[src/rtl/hv_dvdt_tm_seq_if.sv]
// Control/status bundle between the dvdt test-mode sequencer and its controller.
// The master drives requests and reads status; the slave is the sequencer.
interface hv_dvdt_tm_seq_if;
   logic       i_start;
   logic       i_abort;
   logic [1:0] i_mode_sel;
   logic       i_loop;
   logic [7:0] i_reg_dvdt_tm_sw;
   logic [7:0] o_reg_dvdt_tm;
   logic       o_busy;
   logic       o_done;

   modport master (
      output i_start, i_abort, i_mode_sel, i_loop, i_reg_dvdt_tm_sw,
      input  o_reg_dvdt_tm, o_busy, o_done
   );

   modport slave (
      input  i_start, i_abort, i_mode_sel, i_loop, i_reg_dvdt_tm_sw,
      output o_reg_dvdt_tm, o_busy, o_done
   );
endinterface

[src/rtl/hv_dvdt_tm_seq.sv]
// dvdt test-mode sequencer: cap-trim (8'h80), guard gap (8'h00), cnt-del (8'h40), done pulse.
// Define HV_DVDT_SEQ_LOOP_EN to let DONE restart the latched sequence while i_loop is high.
module hv_dvdt_tm_seq #(
   parameter int unsigned CLK_M    = 48,
   parameter int unsigned DWELL_NS = 2500,
   parameter int unsigned GAP_NS   = 500
) (
   input logic               i_clk,
   input logic               i_rst_n,
   hv_dvdt_tm_seq_if.slave   bus
);

   localparam int unsigned DWELL_CYC = (DWELL_NS * CLK_M + 999) / 1000;
   localparam int unsigned GAP_CYC   = (GAP_NS * CLK_M + 999) / 1000;
   localparam int unsigned MAX_CYC   = (DWELL_CYC > GAP_CYC) ? DWELL_CYC : GAP_CYC;
   localparam int unsigned CNT_W     = $clog2(MAX_CYC + 1);

   localparam logic [CNT_W-1:0] DWELL_TERM = CNT_W'(DWELL_CYC - 1);
   localparam logic [CNT_W-1:0] GAP_TERM   = CNT_W'(GAP_CYC - 1);

   if (DWELL_NS < 2100) begin : g_dwell_chk
      $error("DWELL_NS must be at least 2100 to cover the sampler capture window");
   end
   if (GAP_NS == 0) begin : g_gap_chk
      $error("GAP_NS must be non-zero");
   end

   typedef enum logic [2:0] {StIdle, StPh1, StGap, StPh2, StDone} state_t;

   state_t           r_state, w_state_nxt;
   logic [CNT_W-1:0] r_cnt, w_cnt_nxt, w_term;
   logic [1:0]       r_mode, w_mode_nxt;
   logic [7:0]       r_code, w_code_nxt;
   logic             r_busy, w_busy_nxt;
   logic             r_done, w_done_nxt;

`ifndef HV_DVDT_SEQ_LOOP_EN
   logic w_unused_loop;
   assign w_unused_loop = bus.i_loop;
`endif

   always_comb begin
      w_state_nxt = r_state;
      w_mode_nxt  = r_mode;
      w_code_nxt  = 8'h00;
      w_busy_nxt  = 1'b0;
      w_done_nxt  = 1'b0;
      w_term      = '0;

      unique case (r_state)
         StIdle: begin
            w_code_nxt = bus.i_reg_dvdt_tm_sw;
            if (bus.i_start && !bus.i_abort) begin
               w_mode_nxt = bus.i_mode_sel;
               if (bus.i_mode_sel[0])      w_state_nxt = StPh1;
               else if (bus.i_mode_sel[1]) w_state_nxt = StPh2;
               else                        w_state_nxt = StDone;
            end
         end
         StPh1: begin
            w_code_nxt = 8'h80;
            w_busy_nxt = 1'b1;
            w_term     = DWELL_TERM;
            if (r_cnt == DWELL_TERM) w_state_nxt = r_mode[1] ? StGap : StDone;
         end
         StGap: begin
            w_busy_nxt = 1'b1;
            w_term     = GAP_TERM;
            if (r_cnt == GAP_TERM) w_state_nxt = StPh2;
         end
         StPh2: begin
            w_code_nxt = 8'h40;
            w_busy_nxt = 1'b1;
            w_term     = DWELL_TERM;
            if (r_cnt == DWELL_TERM) w_state_nxt = StDone;
         end
         StDone: begin
            w_done_nxt  = 1'b1;
            w_state_nxt = StIdle;
`ifdef HV_DVDT_SEQ_LOOP_EN
            if (bus.i_loop) begin
               if (r_mode[0])      w_state_nxt = StPh1;
               else if (r_mode[1]) w_state_nxt = StPh2;
            end
`endif
         end
         default: w_state_nxt = StIdle;
      endcase

      // Abort forces a clean 8'h00 cycle before the software value returns.
      if (bus.i_abort && r_state != StIdle) begin
         w_state_nxt = StIdle;
         w_code_nxt  = 8'h00;
         w_busy_nxt  = 1'b0;
         w_done_nxt  = 1'b0;
      end

      if (w_state_nxt != r_state) w_cnt_nxt = '0;
      else if (r_cnt != w_term)   w_cnt_nxt = r_cnt + CNT_W'(1);
      else                        w_cnt_nxt = r_cnt;
   end

   always_ff @(posedge i_clk) begin
      if (!i_rst_n) begin
         r_state <= StIdle;
         r_cnt   <= '0;
         r_mode  <= 2'b00;
         r_code  <= 8'h00;
         r_busy  <= 1'b0;
         r_done  <= 1'b0;
      end else begin
         r_state <= w_state_nxt;
         r_cnt   <= w_cnt_nxt;
         r_mode  <= w_mode_nxt;
         r_code  <= w_code_nxt;
         r_busy  <= w_busy_nxt;
         r_done  <= w_done_nxt;
      end
   end

   assign bus.o_reg_dvdt_tm = r_code;
   assign bus.o_busy        = r_busy;
   assign bus.o_done        = r_done;

endmodule

[src/flat_wrapper.sv]
// flat-port wrapper written by rule: the top's interface ports become plain ports
module hv_dvdt_tm_seq_flat 
#(
   parameter int unsigned CLK_M    = 48,
   parameter int unsigned DWELL_NS = 2500,
   parameter int unsigned GAP_NS   = 500
)
  (i_clk, i_rst_n, bus_i_start, bus_i_abort, bus_i_mode_sel, bus_i_loop, bus_i_reg_dvdt_tm_sw, bus_o_reg_dvdt_tm, bus_o_busy, bus_o_done);
  hv_dvdt_tm_seq_if bus_i ();
  input logic i_clk;
  input logic i_rst_n;
  input wire logic [$bits(bus_i.i_start)-1:0] bus_i_start;
  input wire logic [$bits(bus_i.i_abort)-1:0] bus_i_abort;
  input wire logic [$bits(bus_i.i_mode_sel)-1:0] bus_i_mode_sel;
  input wire logic [$bits(bus_i.i_loop)-1:0] bus_i_loop;
  input wire logic [$bits(bus_i.i_reg_dvdt_tm_sw)-1:0] bus_i_reg_dvdt_tm_sw;
  output wire logic [$bits(bus_i.o_reg_dvdt_tm)-1:0] bus_o_reg_dvdt_tm;
  output wire logic [$bits(bus_i.o_busy)-1:0] bus_o_busy;
  output wire logic [$bits(bus_i.o_done)-1:0] bus_o_done;
  assign bus_i.i_start = bus_i_start;
  assign bus_i.i_abort = bus_i_abort;
  assign bus_i.i_mode_sel = bus_i_mode_sel;
  assign bus_i.i_loop = bus_i_loop;
  assign bus_i.i_reg_dvdt_tm_sw = bus_i_reg_dvdt_tm_sw;
  assign bus_o_reg_dvdt_tm = bus_i.o_reg_dvdt_tm;
  assign bus_o_busy = bus_i.o_busy;
  assign bus_o_done = bus_i.o_done;
  hv_dvdt_tm_seq #(.CLK_M(CLK_M), .DWELL_NS(DWELL_NS), .GAP_NS(GAP_NS)) u_core (.i_clk(i_clk), .i_rst_n(i_rst_n), .bus(bus_i));
endmodule
[config.mk]
export PLATFORM = ihp-sg13g2
export DESIGN_NAME = hv_dvdt_tm_seq_flat
export DESIGN_NICKNAME = d
export VERILOG_FILES = /design/src/rtl/hv_dvdt_tm_seq_if.sv /design/src/rtl/hv_dvdt_tm_seq.sv /design/src/flat_wrapper.sv
export SDC_FILE = /design/constraint.sdc
export NUM_CORES = 1
export LEC_CHECK = 0
export BUFFER_PORTS_ARGS = -buffer_cell sg13g2_buf_2
export CAP_MARGIN = 20
export CORE_AREA = 20 20 83 86
export DETAILED_ROUTE_END_ITERATION = 6
export DIE_AREA = 0 0 103 106
export PLACE_DENSITY = 0.79
export SYNTH_ARGS = -nofsm -noshare
export SYNTH_HDL_FRONTEND = slang
export SYNTH_SLANG_ARGS = --single-unit
[constraint.sdc]
create_clock -name i_clk -period 1.8 [get_ports i_clk]
set_input_delay 0.36 -clock i_clk [delete_from_list [all_inputs] [get_ports i_clk]]
set_output_delay 0.36 -clock i_clk [all_outputs]
set_load 0.1 [all_outputs]
[ihp-sg13g2_excerpts/config.mk]
# Excerpt of ihp-sg13g2/config.mk
# The design's config.mk overrides what is set with ?=.
export DONT_USE_CELLS += \
sg13g2_lgcp_1 \
sg13g2_sighold \
sg13g2_slgcp_1 \
sg13g2_dfrbp_2
export MIN_ROUTING_LAYER    ?= Metal2
export MAX_ROUTING_LAYER    ?= Metal5
[ihp-sg13g2_excerpts/tech.lef]
# Excerpt of ihp-sg13g2/lef/sg13g2_tech.lef
LAYER Metal1
  TYPE ROUTING ;
  DIRECTION HORIZONTAL ;
  PITCH 0.42 ;
  WIDTH 0.16 ;
END Metal1
LAYER Metal2
  TYPE ROUTING ;
  DIRECTION VERTICAL ;
  PITCH 0.48 ;
  WIDTH 0.20 ;
END Metal2
LAYER Metal3
  TYPE ROUTING ;
  DIRECTION HORIZONTAL ;
  PITCH 0.42 ;
  WIDTH 0.20 ;
END Metal3
LAYER Metal4
  TYPE ROUTING ;
  DIRECTION VERTICAL ;
  PITCH 0.48 ;
  WIDTH 0.20 ;
END Metal4
LAYER Metal5
  TYPE ROUTING ;
  DIRECTION HORIZONTAL ;
  PITCH 0.42 ;
  WIDTH 0.20 ;
END Metal5
# Excerpt of ihp-sg13g2/lef/sg13g2_stdcell.lef
SITE CoreSite
  CLASS CORE ;
  SIZE 0.48 BY 3.78 ;
END CoreSite
[ihp-sg13g2_excerpts/setRC.tcl]
# Excerpt of ihp-sg13g2/setRC.tcl
# kohm/um and pF/um, for estimates until the routed wires are extracted.
set_layer_rc -layer Metal2 -resistance 2.53519E-03 -capacitance 1.69121E-04
set_layer_rc -layer Metal3 -resistance 1.54329E-03 -capacitance 1.82832E-04
set_layer_rc -layer Metal4 -resistance 6.31424E-04 -capacitance 1.66454E-04
set_layer_rc -layer Metal5 -resistance 6.84051E-04 -capacitance 8.57431E-05
set_wire_rc -signal -resistance 2.07259E-03 -capacitance 1.73072E-04
set_wire_rc -clock -resistance 2.48603E-03 -capacitance 1.44812E-04
[ihp-sg13g2_excerpts/cells.lib]
/* Excerpt of the cell library that the flow read, with its values unchanged. It holds, for a
   selection of cell families, the type with the most instances after synthesis of run 1. Some cells
   of the worst setup path after layout of run 1 are included. Some of that path's arcs have their
   delay table, with only the index points near the path's slews and loads. Where several tables fit
   an arc's edges, the slowest sets its delay; tables that set no delay on this path are left out.
   Further tables are examples, with their first few index points only. Other cells, attributes and
   tables are omitted. */
/* ihp-sg13g2/lib/sg13g2_stdcell_typ_1p20V_25C.lib */
library (sg13g2_stdcell_typ_1p20V_25C) {
  delay_model : table_lookup;
  capacitive_load_unit (1,pf);
  leakage_power_unit : "1pW";
  time_unit : "1ns";
  voltage_unit : "1V";
  nom_temperature : 25;
  nom_voltage : 1.2;
  operating_conditions (sg13g2_stdcell_typ_1p20V_25C) {
    process : 1;
    temperature : 25;
    voltage : 1.2;
  }
  power_lut_template (POWER_7x7ds1) {
    variable_1 : input_transition_time;
    variable_2 : total_output_net_capacitance;
  }
  lu_table_template (TIMING_DELAY_7x7ds1) {
    variable_1 : input_net_transition;
    variable_2 : total_output_net_capacitance;
  }
  power_lut_template (passive_POWER_7x1ds1) {
    variable_1 : input_transition_time;
  }
  cell (sg13g2_a221oi_1) {
    area : 14.5152;
    pin (Y) {
      direction : "output";
      function : "!((A1*A2)+(B1*B2)+C1)";
      timing () {
        related_pin : "B2";
        timing_sense : negative_unate;
        timing_type : combinational;
        when : "(A1 * !A2 * B1 * !C1)";
        cell_rise (TIMING_DELAY_7x7ds1) {
          index_1 ("0.0186, 0.0966");
          index_2 ("0.001, 0.0234");
          values ( \
            "0.107336, 0.3069", \
            "0.136267, 0.33759" \
          );
        }
      }
    }
    pin (A1) {
      direction : "input";
      capacitance : 0.00296655;
    }
    pin (A2) {
      direction : "input";
      capacitance : 0.00300247;
    }
    pin (B1) {
      direction : "input";
      capacitance : 0.00292453;
    }
    pin (B2) {
      direction : "input";
      capacitance : 0.00302059;
    }
    pin (C1) {
      direction : "input";
      capacitance : 0.0028559;
    }
  }
  cell (sg13g2_and2_1) {
    area : 9.072;
    cell_leakage_power : 137.61;
    pin (X) {
      direction : "output";
      function : "(A*B)";
      internal_power () {
        related_pin : "B";
        rise_power (POWER_7x7ds1) {
          index_1 ("0.0186, 0.0966");
          index_2 ("0.001, 0.0234, 0.039");
          values ( \
            "0.00794628, 0.00835555, 0.00835794", \
            "0.00769558, 0.00806195, 0.00815991" \
          );
        }
      }
    }
    pin (A) {
      direction : "input";
      capacitance : 0.00254256;
    }
    pin (B) {
      direction : "input";
      capacitance : 0.00253612;
    }
  }
  cell (sg13g2_and3_1) {
    area : 12.7008;
    pin (X) {
      direction : "output";
      function : "(A*B*C)";
      timing () {
        related_pin : "A";
        timing_sense : positive_unate;
        timing_type : combinational;
        cell_rise (TIMING_DELAY_7x7ds1) {
          index_1 ("0.0186, 0.0966, 0.174");
          index_2 ("0.001, 0.0234");
          values ( \
            "0.0899004, 0.165508", \
            "0.1217, 0.197818", \
            "0.144849, 0.222502" \
          );
        }
      }
    }
    pin (A) {
      direction : "input";
      capacitance : 0.00253572;
    }
    pin (B) {
      direction : "input";
      capacitance : 0.00251441;
    }
    pin (C) {
      direction : "input";
      capacitance : 0.00252248;
    }
  }
  cell (sg13g2_buf_1) {
    area : 7.2576;
    pin (X) {
      direction : "output";
      function : "A";
      timing () {
        related_pin : "A";
        timing_sense : positive_unate;
        timing_type : combinational;
        cell_rise (TIMING_DELAY_7x7ds1) {
          index_1 ("0.0966, 0.174, 0.3294");
          index_2 ("0.001, 0.0234, 0.039, 0.0648");
          values ( \
            "0.0829743, 0.149228, 0.192875, 0.26469", \
            "0.103788, 0.170779, 0.214343, 0.286279", \
            "0.132908, 0.202704, 0.246186, 0.317797" \
          );
        }
      }
    }
    pin (A) {
      direction : "input";
      capacitance : 0.00226339;
    }
  }
  cell (sg13g2_dfrbpq_1) {
    area : 48.9888;
    cell_leakage_power : 510.516;
    pin (Q) {
      direction : "output";
      function : "IQ";
    }
    pin (CLK) {
      direction : "input";
      capacitance : 0.00276968;
      internal_power () {
        rise_power (passive_POWER_7x1ds1) {
          index_1 ("0.0186, 0.0966");
          values ( \
            "0.0110468, 0.0106605" \
          );
        }
      }
    }
    pin (D) {
      direction : "input";
      capacitance : 0.00141962;
    }
    pin (RESET_B) {
      direction : "input";
      capacitance : 0.00508666;
    }
    ff (IQ,IQN) {
      clear : "RESET_B'";
      clocked_on : "CLK";
      next_state : "D";
    }
  }
  cell (sg13g2_mux2_1) {
    area : 18.144;
    pin (X) {
      direction : "output";
      function : "(!S*A0)+(S*A1)";
      timing () {
        related_pin : "S";
        timing_sense : negative_unate;
        timing_type : combinational;
        when : "(A0 * !A1)";
        cell_fall (TIMING_DELAY_7x7ds1) {
          index_1 ("0.174, 0.3294");
          index_2 ("0.001, 0.0234");
          values ( \
            "0.193266, 0.259153", \
            "0.223782, 0.289763" \
          );
        }
      }
    }
    pin (A0) {
      direction : "input";
      capacitance : 0.00278055;
    }
    pin (A1) {
      direction : "input";
      capacitance : 0.00288461;
    }
    pin (S) {
      direction : "input";
      capacitance : 0.00505031;
    }
  }
  cell (sg13g2_nand2_1) {
    area : 7.2576;
    cell_leakage_power : 81.2456;
    pin (Y) {
      direction : "output";
      function : "!(A*B)";
    }
    pin (A) {
      direction : "input";
      capacitance : 0.00288593;
    }
    pin (B) {
      direction : "input";
      capacitance : 0.00297812;
    }
  }
  cell (sg13g2_nand3b_1) {
    area : 12.7008;
    pin (Y) {
      direction : "output";
      function : "!(!A_N*B*C)";
      timing () {
        related_pin : "B";
        timing_sense : negative_unate;
        timing_type : combinational;
        cell_fall (TIMING_DELAY_7x7ds1) {
          index_1 ("0.0966, 0.174");
          index_2 ("0.001, 0.0234");
          values ( \
            "0.0810279, 0.225939", \
            "0.0980159, 0.25704" \
          );
        }
      }
    }
    pin (A_N) {
      direction : "input";
      capacitance : 0.00222256;
    }
    pin (B) {
      direction : "input";
      capacitance : 0.00297309;
    }
    pin (C) {
      direction : "input";
      capacitance : 0.00298984;
    }
  }
}
=== Use of the excerpt's cells after synthesis of run 1 ===
{| class="wikitable"
|+ Instances and area
! cell type !! number !! area of all instances (um2)
|-
| dfrbpq_1 || 21 || 1028.8
|-
| and2_1 || 13 || 117.9
|-
| nand2_1 || 10 || 72.6
|-
| a221oi_1 || 3 || 43.5
|-
| and3_1 || 3 || 38.1
|-
| mux2_1 || 2 || 36.3
|-
| nand3b_1 || 2 || 25.4
|-
| types not in the excerpt (23) || 63 || 631.4
|-
| total || 117 || 1994.0
|}

=== Worst setup path after layout of run 1, arc by arc ===
With extracted wires. A load is pins plus wire; the timer also models wire resistance, so a delay can differ from the table's value at that load.

* Path kind: register -> register
* Clock arrival at the launching flip-flop: 0.1998 ns

{| class="wikitable"
|+ Arcs
! cell type !! arc !! edges !! input wire delay (ns) !! input slew (ns) !! load capacitance (pF) !! arc delay (ns)
|-
| dfrbpq_1 || CLK to Q || rise to rise || 0.0000 || 0.0756 || 0.0237 || 0.2501
|-
| nand3b_1 || B to Y || rise to fall || 0.0002 || 0.1022 || 0.0150 || 0.1733
|-
| or2_1 || B to X || fall to fall || 0.0001 || 0.1496 || 0.0078 || 0.1539
|-
| a221oi_1 || B2 to Y || fall to rise || 0.0001 || 0.0435 || 0.0149 || 0.2406
|-
| mux2_1 || S to X || rise to fall || 0.0002 || 0.2438 || 0.0043 || 0.2166
|-
| a221oi_1 || A2 to Y || fall to rise || 0.0000 || 0.0393 || 0.0036 || 0.1496
|-
| buf_1 || A to X || rise to rise || 0.0000 || 0.1133 || 0.0309 || 0.1742
|-
| and3_1 || A to X || rise to rise || 0.0009 || 0.1319 || 0.0026 || 0.1379
|}

* Data arrival time: 1.6976 ns
* Data required time: 1.8761 ns
* Path slack: 0.1785 ns

==> out/results.ini, run 1 <==
[floorplan]
floorplan.initialDensity_pct=52.84
n_tap_cell=0
core-area_um2=3774
die_area_um2=10920
fp-row-count=16
dieWidth_um=103
fp.dieH_um=106
pin_count=25

[worst_setup_path]
cp_data_arrival_time_ps=1700
rrSetupSlack_ps=180
crit_required_ps=1880
crit_type=reg -> reg
cp-start-kind=register
endpoint_kind=register
crit_path_max_fanout=7

[status]
status=finished, final reports clean

[hold_path]
hold_path_class=in -> reg

[grt]
use_metal2_pct=13.52
grt_pass1_vias=933
top_usage_layer=Metal2
grt_pass1_wl_um=5659
overflow=0
grt_max_degree=9
antenna_found_initial=0
metal4_usage_pct=0
grt_usage_pct=4.797
use_metal3_pct=6.715

[sta]
clock_skew_ps=14.55
slew_headroom_pct=90.28
finalHoldViolCount=0
worst_pin_slew_ps=243.8
setup_tns_ps=0
fin_crit_sh_pct=90.08
rsz0062_at_grt=no
slew_violations=0
fmax_mhz=616.7
setup_viol=0
period_needed_ps=1622
holdWs_ps=313.4
drv_fanout=0

[placement]
place_congestion=0.4964
portBuffers=23
dpl.hpwl_um=2727

[synthesis]
seq_area_frac_synth_pct=51.59
syn_area_um2=1994
yosysTopAreaCellShare_pct=51.59
ys_warn_count=1
syn-instance-count=117
synth.distinct_cells=30
synthTopCellsByArea=dfrbpq_1 (52%), and2_1 (5.9%), nand2_1 (3.6%)
syn_avg_cell_area_um2=17.04
synth_top_area_cell=dfrbpq_1
synth-seq-cells=21

[cts]
cts_setup_buffers=0
cts-root-buf=buf_2
tritoncts=done
holdBufCountCts=0
htreeDepth=2
cts_made_buffers=5
clock-sinks=21
clkLatencyLatePin_ps=200
clk_pin_slew_ps=80
ctsResizeCount=0
clk_path_buf_depth=2

[detailed_routing]
drt.antenna.violating_nets=0
avgRoutedWirePerCell_um=20.38
drc=0
first_iter_violations=83
drt-metal2-wl_um=1944
first_pass_iters=4
metal4_wirelength_um=148
num_vias=912
routed_wl_um=3465
wl_metal3_um=1353
avgViaCountPerCell=5.365

[layout]
area_growth_pct=20.29
multiInputGateArea_um2=883.6
utilization_pct=63.56
final_layout_size_suffix_gt1_share_pct=18.24
register_area_um2=1029
finalNetCount=184
diodes=0
fill_cells=205

[pwr]
p_leak_nw=95.39
finalPower_mw=1.075
irDropWorstVdd_mv=2.200
p_per_area_nw_per_um2=448.0

[flow_run]
cap_viol_max_count=0

==> cells in the mapped netlist, drive strengths merged <==
cell,number
inv,5
xnor2,4
dfrbpq,21
and3,3
nor2,9
nor3,3
buf,3
o21ai,3
xor2,1
nand2b,5
or2,5
tiehi,1
a22oi,1
nand3b,2
a221oi,3
nand3,6
nor4,4
nand4,4
nor2b,3
nand2,10
and2,13
a21o,1
a21oi,4
or4,1
mux2,2
==> placed cells by master, fill, tap and decap left out, types with 4 or more instances in the layout <==
| master | synthesis | layout |
|---|---|---|
| tiehi | 1 | 21 |
| buf_2 | 1 | 28 |
| dfrbpq_1 | 21 | 21 |
| nand3_1 | 6 | 6 |
| and2_1 | 13 | 13 |
| nand2_1 | 10 | 10 |
| nand2b_1 | 4 | 4 |
| inv_1 | 5 | 8 |
| nor2_1 | 9 | 9 |
| a21oi_1 | 4 | 4 |
| buf_1 | 0 | 5 |
| xnor2_1 | 4 | 4 |
| or2_1 | 5 | 5 |
| nand4_1 | 4 | 4 |
==> sequential cells by signal, indices dropped and copies added, names as in the netlist <==
| register | flops |
|---|---|
| u_core.r_state | 3 |
| u_core.r_mode | 1 |
| u_core.bus.o_busy | 1 |
| u_core.r_cnt | 7 |
| u_core.bus.o_reg_dvdt_tm | 8 |
| u_core.bus.o_done | 1 |
==> area by class of cell <==
cell class                 instances  share of cell area [%]
timing repair buffer              28                   10.21
inverter                           5                   1.135
tie                               21                   6.354
multi-input combinational         87                   36.84
clock inverter                     3                  0.6808
sequential                        21                   42.89
clock buffer                       5                   1.891
==> critical path, cell delays in order, from the launching register on <==
cell	delay, ps
dfrbpq_1	250
nand3b_1	170
or2_1	150
a221oi_1	240
mux2_1	220
a221oi_1	150
buf_1	170
and3_1	140
==> final timing paths <==
path,startpoint,to,depth (start not counted)
max,u_core.r_cnt[5],u_core.r_cnt[3],7
min,bus_i_reg_dvdt_tm_sw[4],u_core.bus.o_reg_dvdt_tm[4],2
max reg2reg,u_core.r_cnt[5],u_core.r_cnt[3],7
min reg2reg,u_core.r_cnt[6],u_core.r_cnt[6],2
==> kinds of logic (layout without fill, tap and decap cells) <==
family	Yosys count	in the layout	share of synthesized area [%]
mux	2	2	1.820
other cells	1	21	0.3640
compound gates	12	12	6.550
buf+inv	8	41	3.731
xor+xnor	5	5	3.640
flops	21	21	51.59
simple gates	68	68	32.30
==> per-layer routing <==
metal   vias to the layer above  share of wire [%]
Metal5                        -               0.52
Metal4                        3                4.3
Metal3                       31                 39
Metal2                      378                 56
Metal1                      500                  -
==> where the power goes <==
part / internal, mW / switching, mW
Clock: 0.0606 / 0.101
Combinational: 0.0763 / 0.145
Sequential: 0.672 / 0.0196
Total: 0.809 / 0.266
==> stage by stage <==
stage | cell area [µm²] | cells | worst slack [ps]
2_1_floorplan | 2139 | 137 | 283.8
3_3_place_gp | 2337 | 162 | 242.6
3_5_place_dp | 2337 | 162 | 213.4
4_1_cts | 2399 | 170 | 178.5
5_1_grt | 2399 | 170 | 48.24
6_report | 2399 | 170 | 178.5
No activity file was read; power rests on OpenSTA's default activity.
==> inputs of run 2 (changes only) <==
- GPL_TIMING_DRIVEN: not set -> 0
- SETUP_SLACK_MARGIN: not set -> 0.3
==> run 2 against run 1 <==
Cell area grew 7.5%. Register-to-register slack gained 140 ps. Non-clock buffer count grew 14. Via count grew 5.0%. Hold slack lost 11 ps. Global-route usage grew 0.26 points. Routed wire length grew 9.1%. Critical path type unchanged.
==> out/results.ini, run 2 (synthesized netlist as in run 1, its figures left out) <==
[floorplan]
dieWidth_um=103
floorplan.initialDensity_pct=52.84
core-area_um2=3774
pin_count=25
fp-row-count=16
fp.dieH_um=106
die_area_um2=10920
n_tap_cell=0

[worst_setup_path]
r2r_end=u_core.r_cnt[3]
crit_type=reg -> reg
cp_data_arrival_time_ps=1560
rrSetupSlack_ps=320
cp_slowest_cell=mux2_1
crit_top_cell=a221oi_1
cp-start-kind=register
crit_path_max_fanout=7
rr_startpoint=u_core.r_cnt[4]
max_stage_delay_ps=210
reg2regPathDepth=7
crit_chain=nand4_1 > or2_1 > a221oi_1 > mux2_1 > a221oi_1 > buf_2 > and3_1
crit_required_ps=1880
endpoint_kind=register

[layout]
final_cells=184
fill_cells=197
final_area_um2=2578
diodes=0
area_growth_pct=29.30
final_common_cell=buf_2
utilization_pct=68.32
finalNetCount=198
layout_common_cells=buf_2 (31), tiehi (21), and2_1 (13), buf_1 (12), dfrbpq_1 (12)
largest_register_ffs=8
final_layout_size_suffix_gt1_share_pct=25.54

[placement]
portBuffers=23
placed_area_um2=2364
dpl.hpwl_um=2888
post-place-ws_ps=-94.65
dp.cells=162
place_congestion=0.4789

[pwr]
p_per_area_nw_per_um2=425.8
comb_power_share_pct=22.8
irDropWorstVdd_mv=3.036
internal_power_mw=0.8269
p_sw_share_pct=24.68
p_leak_nw=86.68
p_sw_mw=0.2710
power_frac_clock_pct=14.7
seq_power_share_pct=62.5

[grt]
grt_usage_pct=5.057
grt_max_degree=9
overflow=0
grt_pass1_wl_um=5860
grt_pass1_vias=942
antenna_found_initial=0

[detailed_routing]
first_pass_iters=4
drt-metal2-wl_um=2276
routed_wl_um=3779
metal4_wirelength_um=98
drc=0
drt.antenna.violating_nets=0
wl_metal3_um=1404
first_iter_violations=101
avgRoutedWirePerCell_um=20.54
avgViaCountPerCell=5.207
num_vias=958

[status]
status=finished, final reports clean

[sta]
rsz0062_at_grt=yes
fmax_mhz=675.0
drv_fanout=0
worst_pin_slew_ps=220.6
setup_viol=0
clock_skew_ps=13.76
slew_violations=0
period_needed_ps=1481
finalHoldViolCount=0
slew_headroom_pct=91.20
fin_ws_ps=318.6
fin_crit_sh_pct=82.30

[cts]
clkLatencyLatePin_ps=200
clock-sinks=21
cts_made_buffers=5
htreeDepth=2
clk_path_buf_depth=2
tritoncts=done
clk_pin_slew_ps=70
cts-root-buf=buf_2
holdBufCountCts=0

[hold_path]
whs_endpoint=u_core.bus.o_reg_dvdt_tm[4]
hold_path_class=in -> reg
hp-start=bus_i_reg_dvdt_tm_sw[4]
min_path_cells=2

[flow_run]
cap_viol_max_count=0

[run 2: changes by cell type in the layout (fill, tap and decap cells not counted), sizes merged]
cell / previous run / this run
buf: 33 / 47
[run 2: stage by stage]
stage	TNS, ps	hold slack [ps]	total power [mW]
global route	0	272.7	1.140
CTS	0	292.4	1.091
finish	0	302.2	1.098
global placement	0	358.1	0.9213
detailed placement	-496.4	321.7	0.9295
floorplan	0	333.7	0.8761
[run 2: layout make-up]
class / instances / area, µm² / area share [%]
Sequential cell: 21 / 1045 / 40.53
Multi-Input combinational cell: 87 / 883.6 / 34.27
Timing Repair Buffer: 39 / 352.0 / 13.65
Tie cell: 21 / 152.4 / 5.911
Buffer: 3 / 56.25 / 2.182
Clock buffer: 5 / 45.36 / 1.759
Inverter: 5 / 27.22 / 1.056
Clock inverter: 3 / 16.33 / 0.6334
[run 2: metal layers]
metal   track usage [%]  share of wire (%)  vias up
Metal2            14.48                 60      412
Metal3            6.912                 37       19
Metal1                -                  -      527
Metal4                0                2.6        0
Metal5                0                  0        -
[run 2: worst max-delay path, delay by kind of cell, from the launching register on]
kind	cells	cell delay (ps)
buffers and inverters	1	160
DFF	1	200
muxes	1	210
and+or+nand+nor	3	460
AOI/OAI and AO/OA	2	340
[run 2: worst max path at each step]
stage | startpoint | to
finish | u_core.r_cnt[4] | u_core.r_cnt[3]
global route | u_core.r_state[1] | u_core.r_cnt[3]
floorplan | u_core.r_cnt[0] | u_core.r_cnt[1]
detailed placement | u_core.r_cnt[4] | u_core.r_cnt[1]
global placement | u_core.r_cnt[4] | u_core.r_cnt[1]
CTS | u_core.r_state[2] | u_core.r_cnt[1]
[run 2: what timing repair did]
action / 4_1_cts / 5_1_grt
pin swaps: 3 / 9
setup endpoints to repair: 7 / 7
resized for setup: 6 / 9
cloned: 0 / 0
setup buffers: 5 / 9
[run 2: power groups by stage]
| stage | clock [mW] | combinational, mW | sequential (mW) |
|---|---|---|---|
| 6_report | 0.161 | 0.250 | 0.687 |
| 5_1_grt | 0.184 | 0.268 | 0.688 |
| 4_1_cts | 0.167 | 0.233 | 0.691 |
| 3_5_place_dp | 0 | 0.227 | 0.703 |
| 3_3_place_gp | 0 | 0.220 | 0.701 |
| 2_1_floorplan | 0 | 0.111 | 0.765 |
==> inputs of run 3 (changes only) <==
- CORE_AREA: 20 20 83 86 -> not set
- CORE_MARGIN: not set -> 20
- CORE_UTILIZATION: not set -> 49
- DIE_AREA: 0 0 103 106 -> not set
- PLACE_DENSITY: 0.79 -> 0.8
- clock period: 1.8 -> 1.32 ns (I/O delays scaled with it)
==> run 3 against run 2 <==
Largest cell class unchanged. Worst setup slack worse by 470 ps. The flow now finishes with violations (negative setup slack). Cell area is 7.5% higher. Combinational power is 64% higher. Clock-buffer cell count stayed put. Sequential share of layout area is 2.9 points lower. Critical endpoint is now u_core.r_state[0]. Largest power group unchanged.
==> out/results.ini, run 3 (synthesized netlist as in run 1, its figures left out) <==
[detailed_routing]
routed_wl_um=4355
first_pass_iters=4
num_vias=1084
avgViaCountPerCell=5.503
avgRoutedWirePerCell_um=22.11
first_iter_violations=126
drt.antenna.violating_nets=0
drc=0

[worst_setup_path]
cp_data_arrival_time_ps=1550
crit_type=reg -> reg
crit_top_cell=buf_1
crit_required_ps=1400
cp_slowest_cell=dfrbpq_2
crit_chain=nand4_1 > buf_2 > nor4_2 > a221oi_1 > buf_1 > buf_1 > buf_1 > buf_1 > buf_1 > buf_1 > buf_1 > buf_1 > nor2_2
endpoint_kind=register
max_stage_delay_ps=200
crit_path_max_fanout=3
cp-start-kind=register

[floorplan]
n_tap_cell=0
dieWidth_um=103.8
pin_count=25
die_area_um2=10770
floorplan.initialDensity_pct=52.04
fp.dieH_um=103.8
core-area_um2=3832
fp-row-count=16

[cts]
clk_path_buf_depth=2
holdBufCountCts=0
clk_pin_slew_ps=60
clkLatencyLatePin_ps=200
cts_made_buffers=5
cts-root-buf=buf_2
tritoncts=done
htreeDepth=2
clock-sinks=21

[placement]
portBuffers=23
dp.cells=162
dpl.hpwl_um=2762
placed_area_um2=2364
place_congestion=0.4886

[grt]
grt_max_degree=9
antenna_found_initial=0
grt_usage_pct=5.240
overflow=0
grt_pass1_wl_um=6040
grt_pass1_vias=968

[layout]
register_area_um2=1043
final_area_um2=2772
final_cells=197
layout_common_cells=buf_2 (32), buf_1 (22), tiehi (21), and2_1 (13), dfrbpq_1 (13)
area_growth_pct=39.04
multiInputGateArea_um2=929.0
largest_register_ffs=8
finalNetCount=211
diodes=0
final_layout_size_suffix_gt1_share_pct=28.93
utilization_pct=72.35
final_common_cell=buf_2
fill_cells=171

[sta]
setup_tns_ps=-1045
clock_skew_ps=11.17
period_needed_ps=1473
fin_crit_sh_pct=111.6
finalHoldViolCount=0
worst_pin_slew_ps=231.4
holdWs_ps=209.7
drv_fanout=0
fmax_mhz=678.8
slew_headroom_pct=90.77
fin_ws_ps=-153.1
slew_violations=0
rsz0062_at_grt=yes
setup_viol=9

[pwr]
power_frac_clock_pct=14.2
p_sw_share_pct=25.47
p_sw_mw=0.3996
seq_power_share_pct=59.7
p_per_area_nw_per_um2=566.0
comb_power_share_pct=26.1
p_leak_nw=84.54
internal_power_mw=1.169
irDropWorstVdd_mv=5.036

[status]
violations=negative setup slack
status=finished, violations left

[flow_run]
cap_viol_max_count=0

[hold_path]
hold_path_class=in -> reg

run 3: changes by cell type in the layout (fill, tap and decap cells not counted), sizes merged:
cell and change:
buf +13
run 3: metrics by stage:
stage          power (mW)  setup slack (ps)
2_1_floorplan       1.195            -154.2
3_3_place_gp        1.256            -444.9
3_5_place_dp        1.265            -472.8
4_1_cts             1.511            -130.3
5_1_grt             1.631            -278.0
6_report            1.569            -153.1
run 3: critical path: cells and delay by family (launching register included):
| family | cells | cell delay [ps] |
|---|---|---|
| flip-flops | 1 | 200 |
| AO/OA/AOI/OAI | 1 | 150 |
| buffers and inverters | 9 | 700 |
| AND/OR/NAND/NOR | 3 | 320 |
run 3: per-layer routing:
metal	wire, µm	GRT usage [%]	up-vias
Metal5	0	0	-
Metal4	601	0.7741	0
Metal3	1522	7.162	72
Metal2	2230	14.07	459
Metal1	-	-	553
run 3: timing repair:
| action | in CTS | in global routing |
|---|---|---|
| resized for setup | 14 | 14 |
| pin swaps | 7 | 13 |
| setup buffers | 16 | 11 |
| setup endpoints to repair | 20 | 20 |
run 3: path summary, 6_finish.rpt:
check | slack (ps) | cells after the start | end | start
hold / removal | 210 | 2 | u_core.bus.o_reg_dvdt_tm[0] | bus_i_reg_dvdt_tm_sw[0]
setup reg to reg | -150 | 13 | u_core.r_state[0] | u_core.r_cnt[0]
hold reg to reg | 340 | 2 | u_core.bus.o_busy | u_core.r_state[2]
setup / recovery | -150 | 13 | u_core.r_state[0] | u_core.r_cnt[0]
run 3: area by class of cell:
type | instances | area share (%)
flip-flops and latches | 21 | 37.63
plain buffers | 3 | 2.225
clock inverters | 3 | 0.5890
multi-input cells | 87 | 33.51
tie cells | 21 | 5.497
inverters | 5 | 0.9817
clock buffers | 5 | 1.636
repair buffers | 52 | 17.93
run 3: power by group through the flow:
stage	logic, mW	clock network [mW]	registers [mW]
6_report	0.410	0.223	0.936
3_3_place_gp	0.301	0	0.956
5_1_grt	0.440	0.254	0.937
3_5_place_dp	0.307	0	0.958
2_1_floorplan	0.152	0	1.04
4_1_cts	0.345	0.231	0.934
